File: config.mk
export PLATFORM = ihp-sg13g2
export DESIGN_NAME = tff_mod_counter_flat
export DESIGN_NICKNAME = d
export VERILOG_FILES = /design/src/rtl/tff_mod_counter_if.sv /design/src/rtl/tff_mod_counter.sv /design/src/flat_wrapper.sv
export SDC_FILE = /design/constraint.sdc
export NUM_CORES = 1
export LEC_CHECK = 0
export BUFFER_PORTS_ARGS = -buffer_cell sg13g2_buf_2
export CORE_AREA = 18 18 81 84
export CTS_BUF_LIST = sg13g2_buf_4 sg13g2_buf_8 sg13g2_buf_16
export DETAILED_ROUTE_END_ITERATION = 7
export DIE_AREA = 0 0 99 102
export PLACE_DENSITY = 0.62
export REMOVE_ABC_BUFFERS = 1
export SETUP_SLACK_MARGIN = 0.3
export SLEW_MARGIN = 10
export SYNTH_ARGS = -nofsm -noshare
export SYNTH_HDL_FRONTEND = slang
export SYNTH_SLANG_ARGS = --single-unit
File: constraint.sdc
create_clock -name clk -period 1.4 [get_ports clk]
set_clock_uncertainty 0.2 [all_clocks]
set_input_delay 0.14 -clock clk [delete_from_list [all_inputs] [get_ports clk]]
set_output_delay 0.14 -clock clk [all_outputs]
set_load 0.05 [all_outputs]
File: src/rtl/tff_mod_counter_if.sv
// Control and status bundle for the modulo counter.
// The master drives the count controls; the slave is the counter itself.
interface tff_mod_counter_if #(
    parameter int WIDTH = 8
);
    logic             en;
    logic             up;
    logic             load;
    logic [WIDTH-1:0] load_val;
    logic [WIDTH-1:0] count;
    logic             tc;
    logic             wrap;

    modport master (
        output en, up, load, load_val,
        input  count, tc, wrap
    );

    modport slave (
        input  en, up, load, load_val,
        output count, tc, wrap
    );
endinterface

File: src/rtl/tff_mod_counter.sv
// Up/down modulo counter on a bank of T flip-flops.
// Supports parallel load with clamp, wrap or saturate at range ends.
module tff_mod_counter #(
    parameter int WIDTH    = 8,
    parameter int MODULUS  = 256,
    parameter int SATURATE = 0
) (
    input logic                clk,
    input logic                rst,
    tff_mod_counter_if.slave   bus
);
    localparam longint unsigned RANGE = 64'd1 << WIDTH;
    localparam logic [WIDTH-1:0] MAX  = WIDTH'(MODULUS - 1);
    localparam bit               SAT  = (SATURATE != 0);

    generate
        if (MODULUS < 2 || longint'(MODULUS) > longint'(RANGE)) begin : g_bad_modulus
            $error("tff_mod_counter: MODULUS out of range 2..2**WIDTH");
        end
    endgenerate

    logic [WIDTH-1:0] q;
    logic [WIDTH-1:0] nxt;
    logic [WIDTH-1:0] tog;
    logic             wrap_nxt;
    logic             wrap_q;
    logic             at_max;
    logic             at_zero;

    assign at_max  = (q == MAX);
    assign at_zero = (q == '0);

    // Next count and wrap event: load beats enable, enable beats hold.
    always_comb begin
        nxt      = q;
        wrap_nxt = 1'b0;
        if (bus.load) begin
            nxt = (bus.load_val > MAX) ? MAX : bus.load_val;
        end else if (bus.en) begin
            if (bus.up) begin
                if (!at_max) begin
                    nxt = q + 1'b1;
                end else if (!SAT) begin
                    nxt      = '0;
                    wrap_nxt = 1'b1;
                end
            end else begin
                if (!at_zero) begin
                    nxt = q - 1'b1;
                end else if (!SAT) begin
                    nxt      = MAX;
                    wrap_nxt = 1'b1;
                end
            end
        end
    end

    // Each state bit toggles exactly where the next count differs.
    assign tog = q ^ nxt;

    // T flip-flop bank with synchronous clear.
    always_ff @(posedge clk) begin
        if (rst) begin
            q <= '0;
        end else begin
            for (int i = 0; i < WIDTH; i++) begin
                if (tog[i]) q[i] <= ~q[i];
            end
        end
    end

    // Registered one-cycle wrap pulse.
    always_ff @(posedge clk) begin
        if (rst) wrap_q <= 1'b0;
        else     wrap_q <= wrap_nxt;
    end

    assign bus.count = q;
    assign bus.wrap  = wrap_q;
    assign bus.tc    = (bus.up & at_max) | (~bus.up & at_zero);
endmodule

File: src/flat_wrapper.sv
// flat-port wrapper written by rule: the top's interface ports become plain ports
module tff_mod_counter_flat 
#(
    parameter int WIDTH    = 8,
    parameter int MODULUS  = 256,
    parameter int SATURATE = 0
)
  (clk, rst, bus_en, bus_up, bus_load, bus_load_val, bus_count, bus_tc, bus_wrap);
  tff_mod_counter_if #(.WIDTH(WIDTH)) bus_i ();
  input logic clk;
  input logic rst;
  input wire logic [$bits(bus_i.en)-1:0] bus_en;
  input wire logic [$bits(bus_i.up)-1:0] bus_up;
  input wire logic [$bits(bus_i.load)-1:0] bus_load;
  input wire logic [$bits(bus_i.load_val)-1:0] bus_load_val;
  output wire logic [$bits(bus_i.count)-1:0] bus_count;
  output wire logic [$bits(bus_i.tc)-1:0] bus_tc;
  output wire logic [$bits(bus_i.wrap)-1:0] bus_wrap;
  assign bus_i.en = bus_en;
  assign bus_i.up = bus_up;
  assign bus_i.load = bus_load;
  assign bus_i.load_val = bus_load_val;
  assign bus_count = bus_i.count;
  assign bus_tc = bus_i.tc;
  assign bus_wrap = bus_i.wrap;
  tff_mod_counter #(.WIDTH(WIDTH), .MODULUS(MODULUS), .SATURATE(SATURATE)) u_core (.clk(clk), .rst(rst), .bus(bus_i));
endmodule
==> impl_metrics.csv, run 1 <==
group,metric,value,unit
hold_path,hold_path_class,"primary input to register",
setup_path,worstReg2RegStart,"u_core.bus.count[2]",
sta,finalWorstSetupSlack,213,ps
sta,max_freq,0.843,GHz
cts,clock-sinks,9,
sta,drv_fanout,0,
sta,whs,14.0,ps
setup_path,crit_slowest_cell,"dfrbpq_2",
die,chipHeight,102,microns
place,port_buffers,22,
cts,cts_root_buffer,"buf_4",
route,postRouteAntennaNets,0,
place,dp_slack,154,ps
route,wl_per_cell,21.1,microns
power,p_leak,150,nW
global_route,grt_max_degree,9,
hold_path,hold_path_depth,3,
sta,hold_violations,0,
final_layout,drive_above_1_share,30.4,%
final_layout,area_growth,50.6,%
sta,drv_slew,0,
sta,rsz0062_at_grt,"true",
global_route,globalRouteTotalUtil,4.15,%
hold_path,hold_end,"u_core.bus.count[5]",
place,hpwl,2070,microns
setup_path,endpoint_kind,"register",
logic_synthesis,synth_area_per_cell,14.7,sq um
final_layout,fillCellCount,260,
logic_synthesis,ys_ff_latch,9,
place,place.gp.congestion,0.476,
setup_path,timing.rr.end,"u_core.bus.count[6]",
status,status,"completed",
sta,min_period_over_period,84.8,%
die,ios,23,
global_route,antenna_found_initial,0,
setup_path,arrival,1040,ps
cts,clk_pin_slew,50,ps
setup_path,cp_max_fo,5,
place,place_inst,111,
cts,cts_tree,"built",
route,dr_total_vias,712,
cts,htree_levels,1,
power,power,0.702,mW
setup_path,crit_chain,"nor4_2 -> buf_2 -> a22oi_1 -> o21ai_1 -> and4_1",
setup_path,worstPathRequired,1250,ps
setup_path,worst-r2r-setup-slack,210,ps
setup_path,r2r_cells,5,
sta,setup-violations-final,0,
global_route,grt_pass1_wl,4520,microns
route,drt_wl_total,2850,microns
global_route,grt_overflow,0,
die,die_w,99,microns
route,drt_first_pass_iters,4,
die,taps,0,
setup_path,crit_type,"register to register",
route,drcViolationCount,0,
route,drt_iter0_drc,71,
die,die_area,0.0101,sq mm
cts,clk_latency,170,ps
hold_path,hp-start,"bus_load_val[5]",
job,cap_violations,0,
logic_synthesis,ys.flop_type,"dfrbpq_1",
logic_synthesis,yosysSeqAreaShare,38.1,%
global_route,grt_pass1_vias,745,
die,initial_core_util,28.9,%
die,core-area,0.00401,sq mm
sta,slew_headroom,93.5,%
cts,numCtsBuffers,3,
logic_synthesis,netlist-cell-type-count,26,
cts,cts_buffer_depth,2,
power,p_per_area,403,mW/mm^2
logic_synthesis,synth_warnings,1,
route,viasPerCell,5.27,
final_layout,finalNetCount,149,
logic_synthesis,syn-cell-area,0.00116,sq mm
final_layout,num_antenna_cells,0,
logic_synthesis,synthCells,79,
final_layout,stdcell_count,135,
setup_path,start_kind,"register",
power,peakVddDrop,0.00460,V
setup_path,slowest_delay,210,ps
sta,tightest_slew,162,ps
sta,fin_crit,1190,ps
die,rows,17,
==> synth_stat cells (2+ instances only) <==
library cell	number	area [sq um]
a21oi_1	5	45.4
xnor2_1	2	29.0
o21ai_1	7	63.5
xor2_1	3	43.5
inv_1	6	32.7
and2_1	2	18.1
nand2_1	5	36.3
nand3_1	6	54.4
dfrbpq_1	9	441
or4_1	3	43.5
nand2b_1	2	18.1
buf_4	2	29.0
a22oi_1	5	54.2
and4_1	4	58.1
nor2_1	7	50.8
==> metrics by stage <==
| step | utilization [%] | instance area [sq um] | TNS, ps |
|---|---|---|---|
| 6_report | 43.5 | 1740 | 0 |
| 3_3_place_gp | 35.3 | 1420 | 0 |
| 5_1_grt | 43.5 | 1740 | 0 |
| 3_5_place_dp | 35.3 | 1420 | 0 |
| 4_1_cts | 43.3 | 1740 | 0 |
| 2_1_floorplan | - | 1180 | -59.7 |
==> flip-flops by register name (all words and copies together), names as in the netlist <==
register          flops
u_core.bus.wrap       1
u_core.bus.count      8
==> how the worst max path moves through the flow <==
stage | startpoint | cells past startpoint | to | slack (ps)
after detailed placement | u_core.bus.count[0] | 4 | u_core.bus.count[6] | 150
after global placement | u_core.bus.count[0] | 4 | u_core.bus.count[6] | 200
after CTS | u_core.bus.count[2] | 4 | bus_tc | 210
after global routing | u_core.bus.count[2] | 5 | u_core.bus.count[6] | 130
after floorplan | u_core.bus.count[0] | 4 | u_core.bus.wrap | -60
final | u_core.bus.count[2] | 5 | u_core.bus.count[6] | 210
==> critical path, delay by kind of cell, from the launching register on <==
family / cells / cell delay, ps
flops: 1 / 210
compound gates: 2 / 180
buf+inv: 1 / 150
simple gates: 2 / 340
==> cells in the final DEF, fill, tap and decap left out, types with 3 or more instances in the layout <==
| cell | netlist | final |
|---|---|---|
| o21ai_1 | 7 | 7 |
| buf_2 | 0 | 24 |
| or4_1 | 3 | 3 |
| dlygate4sd3_1 | 0 | 9 |
| dfrbpq_2 | 0 | 7 |
| nand3_1 | 6 | 6 |
| xor2_1 | 3 | 3 |
| nor2_1 | 7 | 7 |
| nand2_1 | 5 | 4 |
| buf_1 | 1 | 13 |
| tiehi | 1 | 9 |
| buf_4 | 2 | 3 |
| and4_1 | 4 | 4 |
| inv_1 | 6 | 7 |
| a22oi_1 | 5 | 5 |
| a21oi_1 | 5 | 4 |
==> metal layers <==
layer	global-route usage (%)	wire length, microns	up-vias
Metal1	-	-	396
Metal2	11.3	1630	297
Metal3	5.83	1130	19
Metal4	0	96	0
Metal5	0	0	-
==> area by class of cell <==
| class | instances | area, sq um | area share, % |
|---|---|---|---|
| timing repair buffer | 47 | 483 | 27.7 |
| sequential | 9 | 454 | 26.0 |
| clock inverter | 1 | 5.44 | 0.312 |
| inverter | 6 | 32.7 | 1.87 |
| tie | 9 | 65.3 | 3.75 |
| clock buffer | 3 | 43.5 | 2.50 |
| multi-input combinational | 60 | 660 | 37.9 |
==> logic make-up (layout without fill, tap and decap cells) <==
logic type | Yosys count | count (layout) | share of synthesized area, %
and+or+nand+nor | 37 | 37 | 33.4
AOI/OAI and AO/OA | 17 | 17 | 14.1
DFF | 9 | 9 | 38.1
buffers and inverters | 9 | 57 | 5.96
xor gates and xnor gates | 5 | 5 | 6.27
other | 1 | 9 | 0.627
muxes | 1 | 1 | 1.57
==> timing repair <==
action	4_1_cts	5_1_grt
setup buffers	11	0
pin swaps	7	1
hold buffers	9	0
endpoints found under the hold margin	7	0
setup endpoints to repair	7	8
resized for setup	12	2
==> power by group <==
part / total [mW] / switching, mW / internal, mW
clock: 0.150 / 0.0687 / 0.0809
combinational: 0.164 / 0.0908 / 0.0727
sequential: 0.389 / 0.0151 / 0.373
No activity file was read; power rests on OpenSTA's default activity.
==> run 2, diff against run 1 <==
--- a/config.mk
+++ b/config.mk
@@ -10,7 +10,7 @@
 export CTS_BUF_LIST = sg13g2_buf_4 sg13g2_buf_8 sg13g2_buf_16
 export DETAILED_ROUTE_END_ITERATION = 7
 export DIE_AREA = 0 0 99 102
-export PLACE_DENSITY = 0.62
+export PLACE_DENSITY = 0.64
 export REMOVE_ABC_BUFFERS = 1
 export SETUP_SLACK_MARGIN = 0.3
 export SLEW_MARGIN = 10
==> constraint.sdc (replaced) <==
create_clock -name clk -period 1 [get_ports clk]
set_clock_uncertainty 0.2 [all_clocks]
set_input_delay 0.1 -clock clk [delete_from_list [all_inputs] [get_ports clk]]
set_output_delay 0.1 -clock clk [all_outputs]
set_load 0.05 [all_outputs]
==> impl_metrics.csv, run 2 (synthesis gave the netlist of run 1 again) <==
group,metric,value,unit
route,wl_metal2,1540,microns
route,dr_wl_metal3,1170,microns
cts,cts_buffer_depth,2,
setup_path,worstPathRequired,850,ps
route,viasPerCell,5.34,
setup_path,start_kind,"register",
sta,tightest_slew,142,ps
final_layout,final_common_cell,"buf_2",
setup_path,arrival,1020,ps
setup_path,cp_num_buf_inv,3,
status,violations,"hold timing, setup timing",
sta,max_freq,0.856,GHz
final_layout,largest_register_ffs,8,
cts,cts_root_buffer,"buf_4",
job,cap_violations,0,
setup_path,crit_chain,"buf_1 -> buf_8 -> buf_8 -> or3_2 -> a21oi_2 -> xnor2_1 -> a21oi_1",
sta,whs,-109,ps
cts,clock-sinks,9,
global_route,globalRouteTotalUtil,4.10,%
power,p_leak,141,nW
route,drcViolationCount,0,
die,initial_core_util,28.9,%
place,hpwl,2150,microns
setup_path,crit_type,"register to register",
cts,clk_latency,170,ps
cts,cts_tree,"built",
cts,numCtsBuffers,3,
setup_path,slowest_delay,200,ps
die,ios,23,
sta,drv_slew,0,
place,place.gp.congestion,0.460,
route,dr_wl_metal4,147,microns
setup_path,cp_common_cell,"buf_8",
cts,clk_pin_slew,40,ps
sta,fin_tns_setup,-1040,ps
final_layout,area_growth,74.6,%
global_route,antenna_found_initial,0,
route,drt_first_pass_iters,4,
die,rows,17,
sta,min_period_over_period,117,%
setup_path,cp_top_family,"buffers and inverters",
route,postRouteAntennaNets,0,
die,core-area,0.00401,sq mm
sta,slew_headroom,94.4,%
final_layout,layout_common_cells,"buf_2 (18), buf_1 (15), buf_8 (12), tiehi (9)",
power,p_per_area,534,mW/mm^2
sta,finalWorstSetupSlack,-169,ps
die,die_area,0.0101,sq mm
setup_path,endpoint_kind,"register",
sta,drv_fanout,0,
place,port_buffers,22,
global_route,grt_overflow,0,
route,drt_iter0_drc,33,
sta,hold_violations,9,
setup_path,crit_slowest_cell,"dfrbpq_2",
final_layout,num_antenna_cells,0,
route,drt_wl_total,2860,microns
die,die_w,99,microns
setup_path,cp_max_fo,4,
route,wl_per_cell,20.7,microns
final_layout,finish.utilization,50.4,%
final_layout,drive_above_1_share,38.4,%
global_route,grt_pass1_vias,724,
cts,htree_levels,1,
route,dr_total_vias,737,
global_route,grt_max_degree,9,
hold_path,hold_path_class,"primary input to register",
die,taps,0,
sta,rsz0062_at_grt,"true",
final_layout,finalNetCount,152,
final_layout,fillCellCount,246,
status,status,"complete, but fails checks",
sta,setup-violations-final,9,
sta,fin_crit,1170,ps
die,chipHeight,102,microns
power,peakVddDrop,0.00542,V
global_route,grt_pass1_wl,4490,microns
==> run 2: cell count changes in the layout (fill, tap and decap cells not counted), moves of 2 or more <==
cell	change
buf_1	+2
buf_16	+4
buf_2	-6
buf_8	+11
dlygate4sd3_1	-9
==> run 2: report_power, final <==
group	total, mW	internal (mW)	switching (mW)
sequential	0.542	0.523	0.0190
clock	0.207	0.113	0.0938
combinational	0.330	0.184	0.146
total	1.08	0.820	0.259
==> run 2: worst paths after layout <==
kind,cells past startpoint,start,slack [ps],end
worst min register to register,3,u_core.bus.count[2],250,u_core.bus.count[2]
worst max-delay path,7,u_core.bus.count[1],-170,u_core.bus.count[2]
worst min-delay path,2,rst,-110,u_core.bus.count[0]
worst max register to register,7,u_core.bus.count[1],-170,u_core.bus.count[2]
==> run 2: area by class of cell <==
cell class / instances / area [sq um] / area share, %
inverter: 6 / 32.7 / 1.62
clock buffer: 3 / 43.5 / 2.15
clock inverter: 1 / 5.44 / 0.269
multi-input combinational: 60 / 670 / 33.1
sequential: 9 / 454 / 22.4
tie: 9 / 65.3 / 3.23
timing repair buffer: 50 / 751 / 37.2
==> run 2: per-stage QoR <==
step | instance area (sq um) | hold WS, ps | setup WS (ps) | cells | total power, mW
2_1_floorplan | 1180 | -47.3 | -460 | 84 | 0.657
3_3_place_gp | 1530 | 65.8 | -88.2 | 126 | 0.742
3_5_place_dp | 1530 | 66.4 | -117 | 126 | 0.746
4_1_cts | 1860 | -114 | -162 | 136 | 1.03
5_1_grt | 2020 | -115 | -219 | 138 | 1.13
6_report | 2020 | -109 | -169 | 138 | 1.08
==> run 2: repair_timing <==
item                                   CTS  global route
endpoints found under the hold margin    9             9
setup buffers                            6             2
setup endpoints to repair               19            19
resized for setup                       38            13
gates cloned                             0             0
pin swaps                               13             3
==> run 2: layer usage <==
metal | GRT usage (%) | vias up | part of all wire (%)
Metal5 | 0 | - | 0
Metal4 | 0 | 0 | 5.1
Metal3 | 5.98 | 28 | 41
Metal2 | 10.9 | 305 | 54
Metal1 | - | 404 | -
==> run 3, diff against run 2 <==
--- a/config.mk
+++ b/config.mk
@@ -6,11 +6,12 @@
 export NUM_CORES = 1
 export LEC_CHECK = 0
 export BUFFER_PORTS_ARGS = -buffer_cell sg13g2_buf_2
+export CAP_MARGIN = 40
 export CORE_AREA = 18 18 81 84
 export CTS_BUF_LIST = sg13g2_buf_4 sg13g2_buf_8 sg13g2_buf_16
 export DETAILED_ROUTE_END_ITERATION = 7
 export DIE_AREA = 0 0 99 102
-export PLACE_DENSITY = 0.64
+export PLACE_DENSITY = 0.62
 export REMOVE_ABC_BUFFERS = 1
 export SETUP_SLACK_MARGIN = 0.3
 export SLEW_MARGIN = 10
==> constraint.sdc (replaced) <==
create_clock -name clk -period 1.5 [get_ports clk]
set_clock_uncertainty 0.2 [all_clocks]
set_input_delay 0 -clock clk [delete_from_list [all_inputs] [get_ports clk]]
set_output_delay 0 -clock clk [all_outputs]
set_load 0.05 [all_outputs]
==> impl_metrics.csv, run 3 (synthesis gave the netlist of run 1 again) <==
group,metric,value,unit
global_route,antenna_found_initial,0,
route,drt_iter0_drc,105,
power,peakVddDrop,0.00379,V
sta,slew_headroom,93.4,%
sta,drv_fanout,0,
final_layout,final_common_cell,"buf_2",
place,port_buffers,22,
route,drt_first_pass_iters,4,
route,drt_wl_total,2900,microns
die,die_area,0.0101,sq mm
hold_path,hold_path_depth,5,
global_route,grt_overflow,0,
cts,cts_tree,"built",
setup_path,cp_max_fo,6,
final_layout,design_area,0.00178,sq mm
cts,cts_root_buffer,"buf_4",
hold_path,hold_end,"u_core.bus.count[7]",
final_layout,area_growth,53.6,%
sta,fin_tns_setup,0,ps
final_layout,largest_register_ffs,8,
die,chipHeight,102,microns
route,wl_per_cell,21.5,microns
setup_path,crit_type,"register to output port",
sta,fin_crit,1150,ps
setup_path,worst-r2r-setup-slack,370,ps
sta,max_freq,0.871,GHz
setup_path,worstPathRequired,1300,ps
setup_path,r2r_cells,5,
route,dr_wl_metal4,61,microns
setup_path,worstReg2RegStart,"u_core.bus.count[0]",
final_layout,drive_above_1_share,25.9,%
sta,drv_slew,0,
power,p_per_area,366,mW/mm^2
cts,htree_levels,1,
place,hpwl,2070,microns
power,p_leak,148,nW
route,viasPerCell,5.44,
setup_path,timing.rr.end,"u_core.bus.count[3]",
setup_path,endpoint_kind,"output port",
power,power,0.651,mW
global_route,globalRouteTotalUtil,4.14,%
final_layout,num_antenna_cells,0,
cts,cts_buffer_depth,2,
place,place_area,0.00141,sq mm
place,place.gp.congestion,0.477,
hold_path,hp-start,"bus_load",
job,cap_violations,0,
status,violations,"hold timing",
sta,setup-violations-final,0,
die,ios,23,
status,status,"complete, but fails checks",
sta,min_period_over_period,76.6,%
sta,whs,-0.438,ps
final_layout,finalNetCount,149,
sta,rsz0062_at_grt,"true",
final_layout,stdcell_count,135,
global_route,grt_pass1_wl,4380,microns
cts,numCtsBuffers,3,
die,die_w,99,microns
setup_path,arrival,950,ps
sta,hold_violations,1,
route,postRouteAntennaNets,0,
route,drcViolationCount,0,
cts,clk_latency,170,ps
sta,tightest_slew,166,ps
final_layout,layout_common_cells,"buf_2 (22), dlygate4sd3_1 (14), buf_1 (9), tiehi (9)",
die,taps,0,
cts,clk_pin_slew,40,ps
die,rows,17,
setup_path,start_kind,"register",
global_route,grt_pass1_vias,667,
global_route,grt_max_degree,9,
route,dr_total_vias,734,
setup_path,startpoint,"u_core.bus.count[1]",
route,dr_wl_metal3,1100,microns
die,initial_core_util,28.9,%
cts,clock-sinks,9,
die,core-area,0.00401,sq mm
hold_path,hold_path_class,"primary input to register",
route,wl_metal2,1740,microns
place,place_inst,110,
[run 3: changes by cell type in the layout (fill, tap and decap cells not counted), sizes merged]
cell | before | now
buf | 53 | 36
dlygate4sd3 | 0 | 14
[run 3: per-layer routing]
metal	track usage, %	vias to the layer above	share of wire [%]
Metal5	0	-	0
Metal4	0	0	2.1
Metal3	5.50	13	38
Metal2	11.7	326	60
Metal1	-	395	-
[run 3: area by class of cell]
| class | instances | area, sq um |
|---|---|---|
| fill | 263 | 2230 |
| multi-input combinational | 60 | 651 |
| timing repair buffer | 47 | 532 |
| sequential | 9 | 448 |
| tie | 9 | 65.3 |
| clock buffer | 3 | 43.5 |
| inverter | 6 | 32.7 |
| clock inverter | 1 | 5.44 |
[run 3: how the worst max path moves through the flow]
stage | end | slack (ps) | cells past startpoint
after floorplan | u_core.bus.wrap | 40 | 4
after global placement | u_core.bus.count[6] | 310 | 4
after detailed placement | u_core.bus.count[5] | 280 | 4
after CTS | bus_tc | 310 | 5
after global routing | bus_tc | 280 | 4
final | bus_tc | 350 | 5
[run 3: worst max-delay path, stage by stage (launching register included)]
cell and delay (ps):
dfrbpq_2 200, nor4_2 140, buf_2 130, nand3_1 90, nand2_1 70, buf_2 150
[run 3: stage by stage]
step	utilization (%)	setup WS [ps]
CTS	42.7	308
global route	44.3	285
global placement	35.1	311
finish	44.3	351
floorplan	-	40.3
detailed placement	35.1	281
[run 3: repair_timing]
| item | in CTS | in global routing |
|---|---|---|
| gates resized for setup | 1 | 8 |
| cloned | 0 | 0 |
| pin swaps | 1 | 4 |
| hold buffers | 15 | 0 |
| setup buffers | 1 | 6 |
| hold endpoints to repair | 9 | 0 |
| setup endpoints to repair | 5 | 6 |
[run 3: power breakdown]
part	total [mW]	switching, mW	internal (mW)
registers	0.362	0.0148	0.347
clock network	0.133	0.0574	0.0753
logic	0.156	0.0838	0.0722
